### config.mk
export PLATFORM = asap7
export DESIGN_NAME = multicycle_control_fsm
export DESIGN_NICKNAME = d
export VERILOG_FILES = /design/src/rtl/multicycle_control_fsm.sv
export SDC_FILE = /design/constraint.sdc
export NUM_CORES = 1
export LEC_CHECK = 0
export BUFFER_PORTS_ARGS = -buffer_cell BUFx2_ASAP7_75t_R
export CAP_MARGIN = 10
export CORE_MARGIN = 0.75
export CORE_UTILIZATION = 51
export CORNER = BC
export CTS_BUF_LIST = BUFx8_ASAP7_75t_R
export DETAILED_ROUTE_END_ITERATION = 10
export GPL_ROUTABILITY_DRIVEN = 0
export GPL_TIMING_DRIVEN = 0
export PLACE_DENSITY = 0.84
export SLEW_MARGIN = 20
export SYNTH_ARGS = -nofsm -noshare
export SYNTH_HDL_FRONTEND = slang
export SYNTH_SLANG_ARGS = --single-unit
### constraint.sdc
# times in ps, capacitances in fF
create_clock -name i_clk -period 190 [get_ports i_clk]
set_clock_uncertainty 15 [all_clocks]
set_input_delay 28.5 -clock i_clk [delete_from_list [all_inputs] [get_ports i_clk]]
set_output_delay 28.5 -clock i_clk [all_outputs]
set_load 2 [all_outputs]
### src/rtl/multicycle_control_fsm.sv
// ---------------------------------------------------------------------------
// multicycle_control_fsm
//   Main control FSM for the multicycle MIPS datapath. Each instruction is
//   walked through FETCH / DECODE / EXEC / MEM / WB. Memory accesses stall on
//   i_mem_ready, unknown opcodes are trapped and skipped, and every
//   instruction that completes (all but trapped ones) bumps a retire counter.
//
//   Build option: define MC_CTRL_JAL_EN to build the JAL (op 03) and
//   JR (op 00 / funct 08) states. Without it those encodings trap, and
//   reg_dst / mem_to_reg never take the value 2'b10.
//
// Parameters
//   ALUOP_W  width of o_alu_op (3-bit codes zero-extended when wider)
//   CNT_W    width of o_instr_cnt (wraps to 0)
//
// Ports
//   i_clk        clock, rising edge
//   i_reset      asynchronous reset, active low
//   i_op         IR[31:26], valid from DECODE onward
//   i_funct      IR[5:0], only used to spot JR
//   i_mem_ready  memory done; looked at in FETCH, MEM_RD and MEM_WR only
//   o_pc_write   unconditional PC load
//   o_pc_wr_beq  PC load if ALU zero
//   o_pc_wr_bne  PC load if ALU not zero
//   o_iord       memory address: 0 PC, 1 ALUOut
//   o_mem_read   memory read strobe
//   o_mem_write  memory write strobe
//   o_ir_write   instruction register load
//   o_reg_dst    00 rt, 01 rd, 10 $ra
//   o_mem_to_reg 00 ALUOut, 01 MDR, 10 PC
//   o_reg_write  register-file write
//   o_alu_src_a  0 PC, 1 rs
//   o_alu_src_b  00 rt, 01 const 4, 10 sign-ext imm, 11 imm<<2
//   o_pc_source  00 ALU, 01 ALUOut, 10 jump target, 11 rs
//   o_alu_op     ADD 011, SUB 001, R 111, ADDI 100, ORI 101, ANDI 110, LUI 010
//   o_illegal_op one-cycle pulse while in TRAP
//   o_instr_cnt  retired-instruction count
// ---------------------------------------------------------------------------
module multicycle_control_fsm #(
  parameter int ALUOP_W = 3,
  parameter int CNT_W   = 32
) (
  input  logic               i_clk,
  input  logic               i_reset,
  input  logic [5:0]         i_op,
  input  logic [5:0]         i_funct,
  input  logic               i_mem_ready,
  output logic               o_pc_write,
  output logic               o_pc_wr_beq,
  output logic               o_pc_wr_bne,
  output logic               o_iord,
  output logic               o_mem_read,
  output logic               o_mem_write,
  output logic               o_ir_write,
  output logic [1:0]         o_reg_dst,
  output logic [1:0]         o_mem_to_reg,
  output logic               o_reg_write,
  output logic               o_alu_src_a,
  output logic [1:0]         o_alu_src_b,
  output logic [1:0]         o_pc_source,
  output logic [ALUOP_W-1:0] o_alu_op,
  output logic               o_illegal_op,
  output logic [CNT_W-1:0]   o_instr_cnt
);

  localparam logic [3:0] S_IDLE     = 4'd0;
  localparam logic [3:0] S_FETCH    = 4'd1;
  localparam logic [3:0] S_DECODE   = 4'd2;
  localparam logic [3:0] S_EXEC     = 4'd3;
  localparam logic [3:0] S_R_WB     = 4'd4;
  localparam logic [3:0] S_IMM_EXEC = 4'd5;
  localparam logic [3:0] S_IMM_WB   = 4'd6;
  localparam logic [3:0] S_MEM_ADDR = 4'd7;
  localparam logic [3:0] S_MEM_RD   = 4'd8;
  localparam logic [3:0] S_MEM_WB   = 4'd9;
  localparam logic [3:0] S_MEM_WR   = 4'd10;
  localparam logic [3:0] S_BRANCH   = 4'd11;
  localparam logic [3:0] S_JUMP     = 4'd12;
`ifdef MC_CTRL_JAL_EN
  localparam logic [3:0] S_JR       = 4'd13;
  localparam logic [3:0] S_JAL      = 4'd14;
`endif
  localparam logic [3:0] S_TRAP     = 4'd15;

  localparam logic [2:0] AOP_ADD  = 3'b011;
  localparam logic [2:0] AOP_SUB  = 3'b001;
  localparam logic [2:0] AOP_R    = 3'b111;
  localparam logic [2:0] AOP_ADDI = 3'b100;
  localparam logic [2:0] AOP_ORI  = 3'b101;
  localparam logic [2:0] AOP_ANDI = 3'b110;
  localparam logic [2:0] AOP_LUI  = 3'b010;

  logic [3:0]       r_state;
  logic [3:0]       w_state_nxt;
  logic [CNT_W-1:0] r_instr_cnt;
  logic             w_retire;
  logic [2:0]       w_alu_op;
  logic [2:0]       w_imm_aop;
  logic             w_is_jr;

  assign w_is_jr = (i_funct == 6'h08);

  // Immediate ALU op follows the opcode still held in IR.
  always_comb begin
    case (i_op)
      6'h0d:   w_imm_aop = AOP_ORI;
      6'h0c:   w_imm_aop = AOP_ANDI;
      6'h0f:   w_imm_aop = AOP_LUI;
      default: w_imm_aop = AOP_ADDI;
    endcase
  end

  // Next-state logic
  always_comb begin
    w_state_nxt = r_state;
    case (r_state)
      S_IDLE:   w_state_nxt = S_FETCH;
      S_FETCH:  if (i_mem_ready) w_state_nxt = S_DECODE;
      S_DECODE: begin
        case (i_op)
`ifdef MC_CTRL_JAL_EN
          6'h00:                      w_state_nxt = w_is_jr ? S_JR : S_EXEC;
          6'h03:                      w_state_nxt = S_JAL;
`else
          6'h00:                      w_state_nxt = w_is_jr ? S_TRAP : S_EXEC;
`endif
          6'h08, 6'h0d, 6'h0c, 6'h0f: w_state_nxt = S_IMM_EXEC;
          6'h23, 6'h2b:               w_state_nxt = S_MEM_ADDR;
          6'h04, 6'h05:               w_state_nxt = S_BRANCH;
          6'h02:                      w_state_nxt = S_JUMP;
          default:                    w_state_nxt = S_TRAP;
        endcase
      end
      S_EXEC:     w_state_nxt = S_R_WB;
      S_IMM_EXEC: w_state_nxt = S_IMM_WB;
      S_MEM_ADDR: w_state_nxt = (i_op == 6'h2b) ? S_MEM_WR : S_MEM_RD;
      S_MEM_RD:   if (i_mem_ready) w_state_nxt = S_MEM_WB;
      S_MEM_WR:   if (i_mem_ready) w_state_nxt = S_FETCH;
      S_R_WB, S_IMM_WB, S_MEM_WB, S_BRANCH, S_JUMP, S_TRAP:
                  w_state_nxt = S_FETCH;
`ifdef MC_CTRL_JAL_EN
      S_JR, S_JAL: w_state_nxt = S_FETCH;
`endif
      default:    w_state_nxt = S_IDLE;
    endcase
  end

  // An instruction retires on the edge leaving its last state; TRAP never does.
  always_comb begin
    case (r_state)
      S_R_WB, S_IMM_WB, S_MEM_WB, S_BRANCH, S_JUMP: w_retire = 1'b1;
`ifdef MC_CTRL_JAL_EN
      S_JR, S_JAL:                                  w_retire = 1'b1;
`endif
      S_MEM_WR:                                     w_retire = i_mem_ready;
      default:                                      w_retire = 1'b0;
    endcase
  end

  always_ff @(posedge i_clk or negedge i_reset) begin
    if (!i_reset) begin
      r_state     <= S_IDLE;
      r_instr_cnt <= '0;
    end else begin
      r_state <= w_state_nxt;
      if (w_retire) r_instr_cnt <= r_instr_cnt + CNT_W'(1);
    end
  end

  // Output decode. FETCH gates its PC/IR loads with i_mem_ready so a stalled
  // fetch does not advance the PC.
  always_comb begin
    o_pc_write   = 1'b0;
    o_pc_wr_beq  = 1'b0;
    o_pc_wr_bne  = 1'b0;
    o_iord       = 1'b0;
    o_mem_read   = 1'b0;
    o_mem_write  = 1'b0;
    o_ir_write   = 1'b0;
    o_reg_dst    = 2'b00;
    o_mem_to_reg = 2'b00;
    o_reg_write  = 1'b0;
    o_alu_src_a  = 1'b0;
    o_alu_src_b  = 2'b00;
    o_pc_source  = 2'b00;
    o_illegal_op = 1'b0;
    w_alu_op     = 3'b000;
    case (r_state)
      S_FETCH: begin
        o_mem_read  = 1'b1;
        o_ir_write  = i_mem_ready;
        o_pc_write  = i_mem_ready;
        o_alu_src_b = 2'b01;
        w_alu_op    = AOP_ADD;
      end
      S_DECODE: begin
        o_alu_src_b = 2'b11;
        w_alu_op    = AOP_ADD;
      end
      S_EXEC: begin
        o_alu_src_a = 1'b1;
        w_alu_op    = AOP_R;
      end
      S_R_WB: begin
        o_reg_dst   = 2'b01;
        o_reg_write = 1'b1;
      end
      S_IMM_EXEC: begin
        o_alu_src_a = 1'b1;
        o_alu_src_b = 2'b10;
        w_alu_op    = w_imm_aop;
      end
      S_IMM_WB: o_reg_write = 1'b1;
      S_MEM_ADDR: begin
        o_alu_src_a = 1'b1;
        o_alu_src_b = 2'b10;
        w_alu_op    = AOP_ADD;
      end
      S_MEM_RD: begin
        o_mem_read = 1'b1;
        o_iord     = 1'b1;
      end
      S_MEM_WB: begin
        o_mem_to_reg = 2'b01;
        o_reg_write  = 1'b1;
      end
      S_MEM_WR: begin
        o_mem_write = 1'b1;
        o_iord      = 1'b1;
      end
      S_BRANCH: begin
        o_alu_src_a = 1'b1;
        w_alu_op    = AOP_SUB;
        o_pc_source = 2'b01;
        o_pc_wr_beq = (i_op == 6'h04);
        o_pc_wr_bne = (i_op == 6'h05);
      end
      S_JUMP: begin
        o_pc_source = 2'b10;
        o_pc_write  = 1'b1;
      end
`ifdef MC_CTRL_JAL_EN
      S_JR: begin
        o_pc_source = 2'b11;
        o_pc_write  = 1'b1;
      end
      // PC still holds PC+4 here, so writing PC into $ra gives the link.
      S_JAL: begin
        o_pc_source  = 2'b10;
        o_pc_write   = 1'b1;
        o_reg_dst    = 2'b10;
        o_mem_to_reg = 2'b10;
        o_reg_write  = 1'b1;
      end
`endif
      S_TRAP: o_illegal_op = 1'b1;
      default: ;
    endcase
  end

  assign o_alu_op    = ALUOP_W'(w_alu_op);
  assign o_instr_cnt = r_instr_cnt;

endmodule

==> After elaboration in Yosys (flattened, before gate mapping) <==
Index checks and enable logic that the tools add are counted.
{ "op_classes": {"n_addsub": 1, "n_eq_ne": 26, "mux": 24, "reduce_logical": 14} }
{ "ops": {"columns": ["cell", "count"], "rows": [
  ["32-bit by 1-bit adder with 32-bit output, second input constant", 1],
  ["4-bit one-hot mux with 8 select lines", 1],
  ["6-bit by 4-bit == test with 1-bit output, second input constant", 5],
  ["4-bit == test, second input constant", 6],
  ["4-bit one-hot mux with 5 select lines", 1],
  ["4-bit by 3-bit == test with 1-bit output, second input constant", 4],
  ["4-bit 2-to-1 mux", 4],
  ["6-bit by 3-bit == test with 1-bit output, second input constant", 2],
  ["6-bit == test, second input constant", 2],
  ["3-bit one-hot mux with 4 select lines", 1],
  ["1-bit 2-to-1 mux", 11],
  ["2-bit OR reduction", 5],
  ["3-bit one-hot mux with 3 select lines", 1],
  ["4-bit by 2-bit == test with 1-bit output, second input constant", 2],
  ["4-bit OR reduction", 2],
  ["7-bit OR reduction", 1],
  ["6-bit by 2-bit == test with 1-bit output, second input constant", 1],
  ["6-bit zero test", 1],
  ["2-bit != test, second input constant", 3],
  ["2-bit one-hot mux with 3 select lines", 1],
  ["3-bit OR reduction", 2],
  ["5-bit OR reduction", 1],
  ["4-bit by 1-bit == test with 1-bit output, second input constant", 1],
  ["4-bit zero test", 1],
  ["other kinds (4)", 5]
]} }
{ "totals": {"output_inout_bits": 53, "input_bits": 15, "reg_bits": 36, "wordCells": 67} }

==> Depth between registers and ports, before layout <==
Gate-level depths: netlist of the first run.
{ "logic_depth": {"depth_word": 4, "ltp_mapped": 7} }

==> Least setup slack after synthesis of the first run <==
OpenSTA, ideal clock, no wires.
{ "synth_timing": {"kind": "register to register", "startpoint": "register r_instr_cnt[5] (netlist: o_instr_cnt[5])", "endpoint": "register r_instr_cnt[25] (netlist: o_instr_cnt[25])", "stages_incl_launch_ff": 6, "n_path_buf": 0, "path_slack_ps": -27.8, "arrival_ps": 187.4, "synth_period_minus_slack_ps": 217.8, "required_ps": 159.6, "cell_sequence": "DFFASRHQNx1 OR3x2 OR4x1 NOR2x1 AND5x1 XNOR2x1"} }
{ "synth_between": {"elab_chain_cells": 1} }
{ "synth_lines": {"columns": ["element", "line", "text"], "rows": [
  ["from (decl)", "95", "logic [CNT_W-1:0] r_instr_cnt;"],
  ["from (signal assigned)", "166", "if (w_retire) r_instr_cnt <= r_instr_cnt + CNT_W'(1);"],
  ["32-bit by 1-bit adder with 32-bit output", "166", null]
]} }
Every way passes these cells.
A chain may end at the register's enable or synchronous reset.

==> Final worst setup path of the first run <==
{ "layout_timing": {"startpoint": "register r_state[1]", "endpoint": "output o_pc_wr_bne"} }
{ "layout_between": {"elab_chain_cells": 2} }
{ "layout_lines": {"columns": ["element", "line", "text"], "rows": [
  ["from (decl)", "93", "logic [3:0] r_state;"],
  ["from (signal assigned)", "165", "r_state <= w_state_nxt;"],
  ["4-bit == test", "188", "case (r_state)"],
  ["1-bit 2-to-1 mux", "188", null],
  ["to (decl)", "50", "output logic o_pc_wr_bne,"]
]} }
Every way passes these cells.

==> results.yml, run 1 <==
floorplanning:
  die_h_um: 9.96
  io_pins: 68
  rows: 31
  fp.dieW_um: 9.96
  dieArea_um2: 99.2
  start_util: 0.518
  core-area_um2: 70.5
sta:
  setup_viol: 52
  period_needed_ps: 232
  hold_viol_final: 0
  max_clock_freq_mhz: 4310
  post-route-period-util: 1.22
  rsz0062_at_grt: "yes"
  slew_headroom: 0.633
  fin_ws_ps: -42.1
  worst_pin_slew_ps: 117
  drv_slew: 0
synth:
  syn_inst: 275
  synth-xor-area-share: 0.139
  yosys.area_share.simple: 0.288
  syn_area_per_cell_um2: 0.133
  synth.distinct_cells: 34
  syn_area_um2: 36.5
  synth_compound_gate_area_share: 0.106
  yosysSeqAreaShare: 0.374
  ys.warnings.count: 1
  async_reset_ff_frac: 1.00
  synth_flop_cell: "DFFASRHQNx1"
  yosys_register_bits: 36
  synth_comb_area_leader: "simple AND/OR/NAND/NOR gates"
  synthAdderAreaFrac: 0.00359
clock_network:
  clockBufferDepth: 2
  clk_root_buffer_cell: "BUFx8"
  cts_tree: "done"
  clock_sink_count: 36
  clk_latency_ps: 36
  cts.clk_slew.worst_paths_ps: 12
  cts_buffers: 5
  cts.htree.levels: 2
power:
  power_frac_seq: 0.178
  p_per_area_nw_per_um2: 32700
  p_clk_frac: 0.149
  vdd_ir_drop_max_uv: 9680
  p_leak_nw: 34.9
  internal-power_w: 0.00111
  combPwrFrac: 0.672
  p_sw_frac: 0.365
  power_switching_w: 0.000641
  p_total_w: 0.00175
routing:
  vias_per_cell: 6.65
  vias: 3279
  first_pass_iters: 4
  wire_per_inst_um: 1.91
  wl_um: 942
  drc: 0
  postRouteAntennaNets: 0
  drtIter0Drc: 72
worst_setup_path:
  crit_buf_inv: 2
  crit_path_top_delay_cell: "DFFASRHQNx1"
  crit_path_cell_trace: "INVx2 -> AND3x4 -> AND3x1 -> AND4x1 -> BUFx3"
  critPathCaptureType: "output port"
  worstPathArrival_ps: 189
  worst-setup-path-type: "reg2out"
  slowest_delay_ps: 53
  crit_family: "simple AND/OR/NAND/NOR gates"
  required_ps: 147
  cp-start-kind: "flop"
  cp_max_fo: 5
status:
  status: "finished with violations"
  violations: "setup timing"
final_layout:
  n_antenna_cell: 0
  area_delta_synth_final_pct: 47.1
  drive_gt1_frac: 0.476
  final_cell_mix: "BUFx2 (53), BUFx3 (48), INVx1 (43)"
  n_fill_cell: 293
  final_nets: 446
  mostFrequentLayoutCell: "BUFx2"
global_routing:
  grt_pass1_wl_mm: 1.43
  grt_usage: 0.112
  grt_pass1_vias: 3076
  overflow: 0
  grt_max_degree: 37
placement:
  post-place-ws_ps: -34.7
  dp_hpwl_um: 532
  portBuffers: 63
min_path:
  hp-class: "in2async"
run:
  maxCapViolations: 0
[synth_stat cells (all sizes together) (2+ instances only)]
cell type	n	area, µm²
INV	47	2.11
NOR2	10	0.875
OR5	5	0.583
AO21	13	1.15
OA21	5	0.510
AND2	11	0.962
OA211	4	0.467
AOI21	7	0.816
BUF	13	1.06
AND5	6	0.700
XNOR2	31	5.07
OR2	7	0.612
AND4	12	1.22
OR4	16	1.63
AND3	20	1.75
OR3	15	1.33
NOR3	2	0.321
DFFASRHQN	36	13.6
NAND2	6	0.525
[power by group through the flow]
stage	combinational, W	sequential, W	clock (W)
6_report	0.00118	0.000313	0.000262
5_1_grt	0.00121	0.000315	0.000271
4_1_cts	0.00108	0.000311	0.000263
3_5_place_dp	0.000717	0.000328	0
3_3_place_gp	0.000713	0.000328	0
2_1_floorplan	0.000572	0.000324	0
[worst paths after layout]
| kind | from | to | slack, ps | cells past startpoint |
|---|---|---|---|---|
| worst max register to register | r_state[1] | o_instr_cnt[23] | -37 | 7 |
| worst max-delay path | r_state[1] | o_pc_wr_bne | -42 | 5 |
| worst min register to register | o_instr_cnt[17] | o_instr_cnt[17] | 30 | 1 |
| worst min-delay path | i_reset | o_instr_cnt[1] | 7 | 2 |
| max in group asynchronous | i_reset | o_instr_cnt[12] | 127 | 2 |
| min in group i_clk | i_funct[5] | r_state[2] | 9 | 4 |
[through the flow]
stage / TNS, ps / hold slack, ps / std cells / cell area (µm²) / utilization
2_1_floorplan: -341 / -3.40 / 311 / 38.8 / -
3_3_place_gp: -633 / 28.7 / 436 / 45.2 / 0.641
3_5_place_dp: -669 / 29.3 / 436 / 45.2 / 0.641
4_1_cts: -1115 / 8.23 / 482 / 52.3 / 0.741
5_1_grt: -1616 / 8.12 / 493 / 53.7 / 0.762
6_report: -1453 / 6.88 / 493 / 53.7 / 0.762
[cells by family (layout without fill, tap and decap cells)]
logic type                 count (synthesis)  after routing
AOI/OAI and AO/OA                         35             35
xor gates and xnor gates                  31             31
adders and majority gates                  1              1
buffers and inverters                     60            179
DFF                                       36             36
other                                      2             38
and+or+nand+nor                          110            111
[area by class of cell]
class                   instances  area [µm²]  area share
multi-input cells             178        21.4       0.399
flip-flops and latches         36        13.6       0.254
repair buffers                113        10.3       0.192
inverters                      47        2.26      0.0421
well taps                      62        1.81      0.0337
tie cells                      38        1.66      0.0309
plain buffers                  12        1.39      0.0258
clock buffers                   7        1.22      0.0228
[sequential cells by signal, summed over array words and instances (netlist names)]
register	count
o_instr_cnt	32
r_state	4
[layer usage]
layer | vias to the layer above | routed length [µm] | GRT usage | part of all wire
M1 | 1195 | - | - | -
M5 | 0 | 40 | 0.0412 | 0.042
M6 | 0 | 0 | 0 | 0
M4 | 51 | 105 | 0.0243 | 0.11
M3 | 288 | 504 | 0.246 | 0.54
M7 | - | 0 | 0 | 0
M2 | 1745 | 292 | 0.232 | 0.31
[timing repair]
item / in CTS / in global routing
hold buffers: 1 / 0
pin swaps: 29 / 10
setup endpoints to repair: 48 / 53
setup buffers: 35 / 14
resized for setup: 64 / 10
gates cloned: 3 / 0
hold endpoints to repair: 7 / 0
(Power assumes the default switching activity.)
==> run 2: changes to the inputs <==
- CORE_ASPECT_RATIO: default -> 0.8
==> results.yml, run 2 (synthesis gave the netlist of run 1 again) <==
worst_setup_path:
  cp-start-kind: "flop"
  worst-setup-path-type: "reg2out"
  rrSetupSlack_ps: -32
  worstPathArrival_ps: 189
  cp_max_fo: 4
  endpoint: "o_pc_wr_bne"
  ff2ff_path_depth: 8
  cp-startpoint: "r_state[2]"
  r2r_end: "o_instr_cnt[17]"
  critPathCaptureType: "output port"
  r2r_start: "r_state[2]"
  required_ps: 147
power:
  combPwrFrac: 0.670
  p_clk_frac: 0.140
  internal-power_w: 0.00102
  p_per_area_nw_per_um2: 31500
  p_leak_nw: 33.9
  vdd_ir_drop_max_uv: 9670
  power_frac_seq: 0.191
  p_sw_frac: 0.381
  power_switching_w: 0.000629
routing:
  wl_m3_um: 435
  drc: 0
  wl_um: 895
  vias: 3258
  wl_m2_um: 307
  wire_per_inst_um: 1.87
  first_pass_iters: 3
  postRouteAntennaNets: 0
  drtIter0Drc: 108
  m4_length_um: 117
  vias_per_cell: 6.80
status:
  violations: "setup timing"
  status: "finished with violations"
floorplanning:
  start_util: 0.530
  io_pins: 68
  fp.dieW_um: 11.0
  rows: 27
  core-area_um2: 68.9
  dieArea_um2: 99.4
  die_h_um: 9.07
global_routing:
  grt_usage: 0.105
  grt_pass1_wl_mm: 1.34
  overflow: 0
  grt_max_degree: 37
  grt_pass1_vias: 3003
final_layout:
  drive_gt1_frac: 0.456
  area_delta_synth_final_pct: 43.6
  largest_reg_flops: 32
  final_nets: 439
  mostFrequentLayoutCell: "BUFx2"
  n_antenna_cell: 0
  final_cell_mix: "BUFx2 (54), INVx1 (45), BUFx3 (40)"
clock_network:
  clockBufferDepth: 2
  cts.htree.levels: 2
  cts_buffers: 5
  cts.clk_slew.worst_paths_ps: 12
  clk_root_buffer_cell: "BUFx8"
  clk_latency_ps: 36
  clock_sink_count: 36
  cts_tree: "done"
sta:
  post-route-period-util: 1.23
  period_needed_ps: 233
  drv_slew: 0
  fin_ws_ps: -43.0
  max_clock_freq_mhz: 4290
  hold_viol_final: 0
  slew_headroom: 0.619
  holdWs_ps: 6.41
  setup_viol: 51
  worst_pin_slew_ps: 122
  final.setup.tns_ps: -1355
  rsz0062_at_grt: "yes"
placement:
  dp_hpwl_um: 559
  portBuffers: 63
min_path:
  hp-class: "in2async"
run:
  maxCapViolations: 0
-- run 2: how the worst min path moves through the flow --
stage                               start               to  slack (ps)  cells past startpoint
after global routing           i_funct[5]       r_state[2]           7                      4
after CTS                      i_funct[5]       r_state[2]           7                      4
after detailed placement  o_instr_cnt[17]  o_instr_cnt[17]          29                      1
final                             i_reset   o_instr_cnt[1]           6                      2
after global placement    o_instr_cnt[17]  o_instr_cnt[17]          29                      1
after floorplan                   i_reset   o_instr_cnt[0]          -3                      0
-- run 2: per-layer routing --
layer  global-route usage  up-vias  part of all wire
M7                      0        -                 0
M6                      0        0                 0
M5                 0.0351        0             0.039
M4                 0.0385       41              0.13
M3                  0.206      282              0.49
M2                  0.234     1751              0.34
M1                      -     1184                 -
-- run 2: repair_timing --
action,in CTS,in global routing
hold endpoints to repair,11,0
hold buffers,1,0
setup endpoints to repair,48,52
setup buffers,28,12
cloned,3,0
pin swaps,15,17
gates resized for setup,36,21
-- run 2: critical path: stages (launching register included) --
cell and delay (ps):
DFFASRHQNx1 43, BUFx6f 16, AND2x4 15, AND3x4 19
AND3x1 20, AND4x1 24, BUFx3 15
-- run 2: area by class of cell --
type / instances / area [µm²]
repair buffers: 105 / 9.40
multi-input cells: 178 / 21.3
plain buffers: 13 / 1.53
inverters: 47 / 2.23
fillers: 320 / 16.5
clock buffers: 5 / 0.875
flip-flops and latches: 36 / 13.6
tie cells: 38 / 1.66
clock inverters: 3 / 0.190
well taps: 54 / 1.57
-- run 2: power by group through the flow --
stage	clock, W	combinational (W)	sequential [W]
3_3_place_gp	0	0.000714	0.000327
5_1_grt	0.000241	0.00114	0.000316
2_1_floorplan	0	0.000572	0.000324
4_1_cts	0.000231	0.000981	0.000312
6_report	0.000230	0.00110	0.000314
3_5_place_dp	0	0.000717	0.000328
-- run 2: stage by stage --
step / area (µm²) / utilization / total power [W] / std cells / worst slack [ps]
2_1_floorplan: 38.8 / - / 0.000895 / 311 / -23.6
3_3_place_gp: 44.9 / 0.652 / 0.00104 / 428 / -32.0
3_5_place_dp: 44.9 / 0.652 / 0.00104 / 428 / -33.1
4_1_cts: 50.1 / 0.728 / 0.00152 / 468 / -40.3
5_1_grt: 52.4 / 0.761 / 0.00169 / 479 / -47.4
6_report: 52.4 / 0.761 / 0.00165 / 479 / -43.0
==> run 3: changes to the inputs <==
==> constraint.sdc (replaced) <==
# times in ps, capacitances in fF
create_clock -name i_clk -period 190 [get_ports i_clk]
set_clock_uncertainty 15 [all_clocks]
set_input_delay 19 -clock i_clk [delete_from_list [all_inputs] [get_ports i_clk]]
set_output_delay 19 -clock i_clk [all_outputs]
set_load 2 [all_outputs]
==> results.yml, run 3 (synthesis gave the netlist of run 1 again) <==
status:
  status: "finished with violations"
  violations: "hold timing, setup timing"
floorplanning:
  core-area_um2: 68.9
  fp.dieW_um: 11.0
  die_h_um: 9.07
  dieArea_um2: 99.4
  rows: 27
  io_pins: 68
  start_util: 0.530
worst_setup_path:
  crit_path_top_delay_cell: "DFFASRHQNx1"
  crit_buf_inv: 3
  crit_family: "simple AND/OR/NAND/NOR gates"
  worst-setup-path-type: "reg2out"
  endpoint: "o_alu_op[0]"
  critPathCaptureType: "output port"
  worstPathArrival_ps: 190
  ff2ff_path_depth: 8
  slowest_delay_ps: 44
  required_ps: 156
  critical_path_depth: 7
  crit_path_cell_trace: "BUFx6f -> INVx6 -> AND2x4 -> AND4x1 -> AND3x1 -> OR3x1 -> BUFx3"
  cp-startpoint: "r_state[0]"
  cp-start-kind: "flop"
  rrSetupSlack_ps: -31
  r2r_start: "r_state[2]"
  cp_max_fo: 4
  r2r_end: "o_instr_cnt[23]"
sta:
  drv_slew: 0
  slew_headroom: 0.630
  setup_viol: 53
  max_clock_freq_mhz: 4470
  hold_viol_final: 11
  post-route-period-util: 1.18
  rsz0062_at_grt: "yes"
  worst_pin_slew_ps: 118
  fin_ws_ps: -33.8
  holdWs_ps: -2.98
  period_needed_ps: 224
routing:
  postRouteAntennaNets: 0
  vias_per_cell: 6.89
  vias: 3349
  wl_um: 941
  drtIter0Drc: 89
  first_pass_iters: 4
  drc: 0
  wire_per_inst_um: 1.94
final_layout:
  final_nets: 446
  regArea_um2: 13.6
  n_fill_cell: 252
  largest_reg_flops: 32
  n_antenna_cell: 0
  area_delta_synth_final_pct: 46.7
  fin_cells: 486
  final_cell_mix: "BUFx2 (55), INVx1 (44), BUFx3 (41)"
  multiInputGateArea_um2: 21.1
  mostFrequentLayoutCell: "BUFx2"
  drive_gt1_frac: 0.472
clock_network:
  clockBufferDepth: 2
  cts.htree.levels: 2
  clk_latency_ps: 37
  clk_root_buffer_cell: "BUFx8"
  clock_sink_count: 36
  cts.clk_slew.worst_paths_ps: 12
  cts_tree: "done"
  cts_buffers: 5
global_routing:
  grt_usage: 0.115
  grt_max_degree: 37
  grt_pass1_vias: 3105
  overflow: 0
  grt_pass1_wl_mm: 1.46
placement:
  dp.cells: 428
  portBuffers: 63
  dp_hpwl_um: 560
  post-place-ws_ps: -34.0
run:
  maxCapViolations: 0
power:
  vdd_ir_drop_max_uv: 10300
  p_per_area_nw_per_um2: 32600
  p_leak_nw: 35.3
min_path:
  hp-class: "in2async"
-- run 3: changes by cell type in the layout (fill, tap and decap cells not counted), sizes merged --
cell,before,now
BUF,123,132
INV,50,49
NOR2,11,10
-- run 3: worst register-to-register path, delay by kind of cell, from the launching register on --
family	cells	stage delay, ps
DFF	1	42
xor gates and xnor gates	1	21
buffers and inverters	4	57
and+or+nand+nor	1	14
AOI/OAI and AO/OA	2	58
-- run 3: timing repair --
item,in CTS,in global routing
endpoints found under the hold margin,37,0
endpoints found under the setup margin,48,53
hold buffers,3,0
gates cloned,3,1
setup buffers,34,9
resized for setup,66,17
pin swaps,18,13
-- run 3: worst min-delay path by stage --
stage                endpoint  slack (ps)  cells past startpoint
6_report       o_instr_cnt[2]          -3                      2
5_1_grt        o_instr_cnt[2]         0.5                      2
4_1_cts        o_instr_cnt[2]         0.1                      2
3_5_place_dp   o_instr_cnt[2]          28                      1
3_3_place_gp   o_instr_cnt[3]          27                      1
2_1_floorplan  o_instr_cnt[0]         -13                      0
-- run 3: area by class of cell --
type                       count  area share
multi-input combinational    177       0.393
inverter                      47      0.0427
tap                           54      0.0294
clock inverter                 2     0.00245
tie                           38      0.0310
timing repair buffer         113       0.199
buffer                        13      0.0280
sequential                    36       0.255
clock buffer                   6      0.0196
-- run 3: power breakdown --
group | internal (W) | leakage, nW | switching, W
clock | 0.000147 | 0.995 | 0.000103
combinational | 0.000662 | 30.1 | 0.000522
sequential | 0.000287 | 4.22 | 0.0000251
-- run 3: through the flow --
step	utilization	total power [W]	setup TNS, ps	cell area (µm²)
final	0.777	0.00175	-1148	53.6
after CTS	0.752	0.00165	-939	51.8
after detailed placement	0.649	0.00103	-619	44.7
after global routing	0.777	0.00179	-1326	53.6
after global placement	0.649	0.00103	-598	44.7
after floorplan	-	0.000882	-328	38.5
-- run 3: per-layer routing --
metal	share of wire	wire length, µm	GRT usage	vias up
M1	-	-	-	1196
M2	0.34	316	0.261	1773
M3	0.48	455	0.232	336
M4	0.14	136	0.0349	44
M5	0.034	32	0.0289	0
M6	0	0	0	0
M7	0	0	0	-
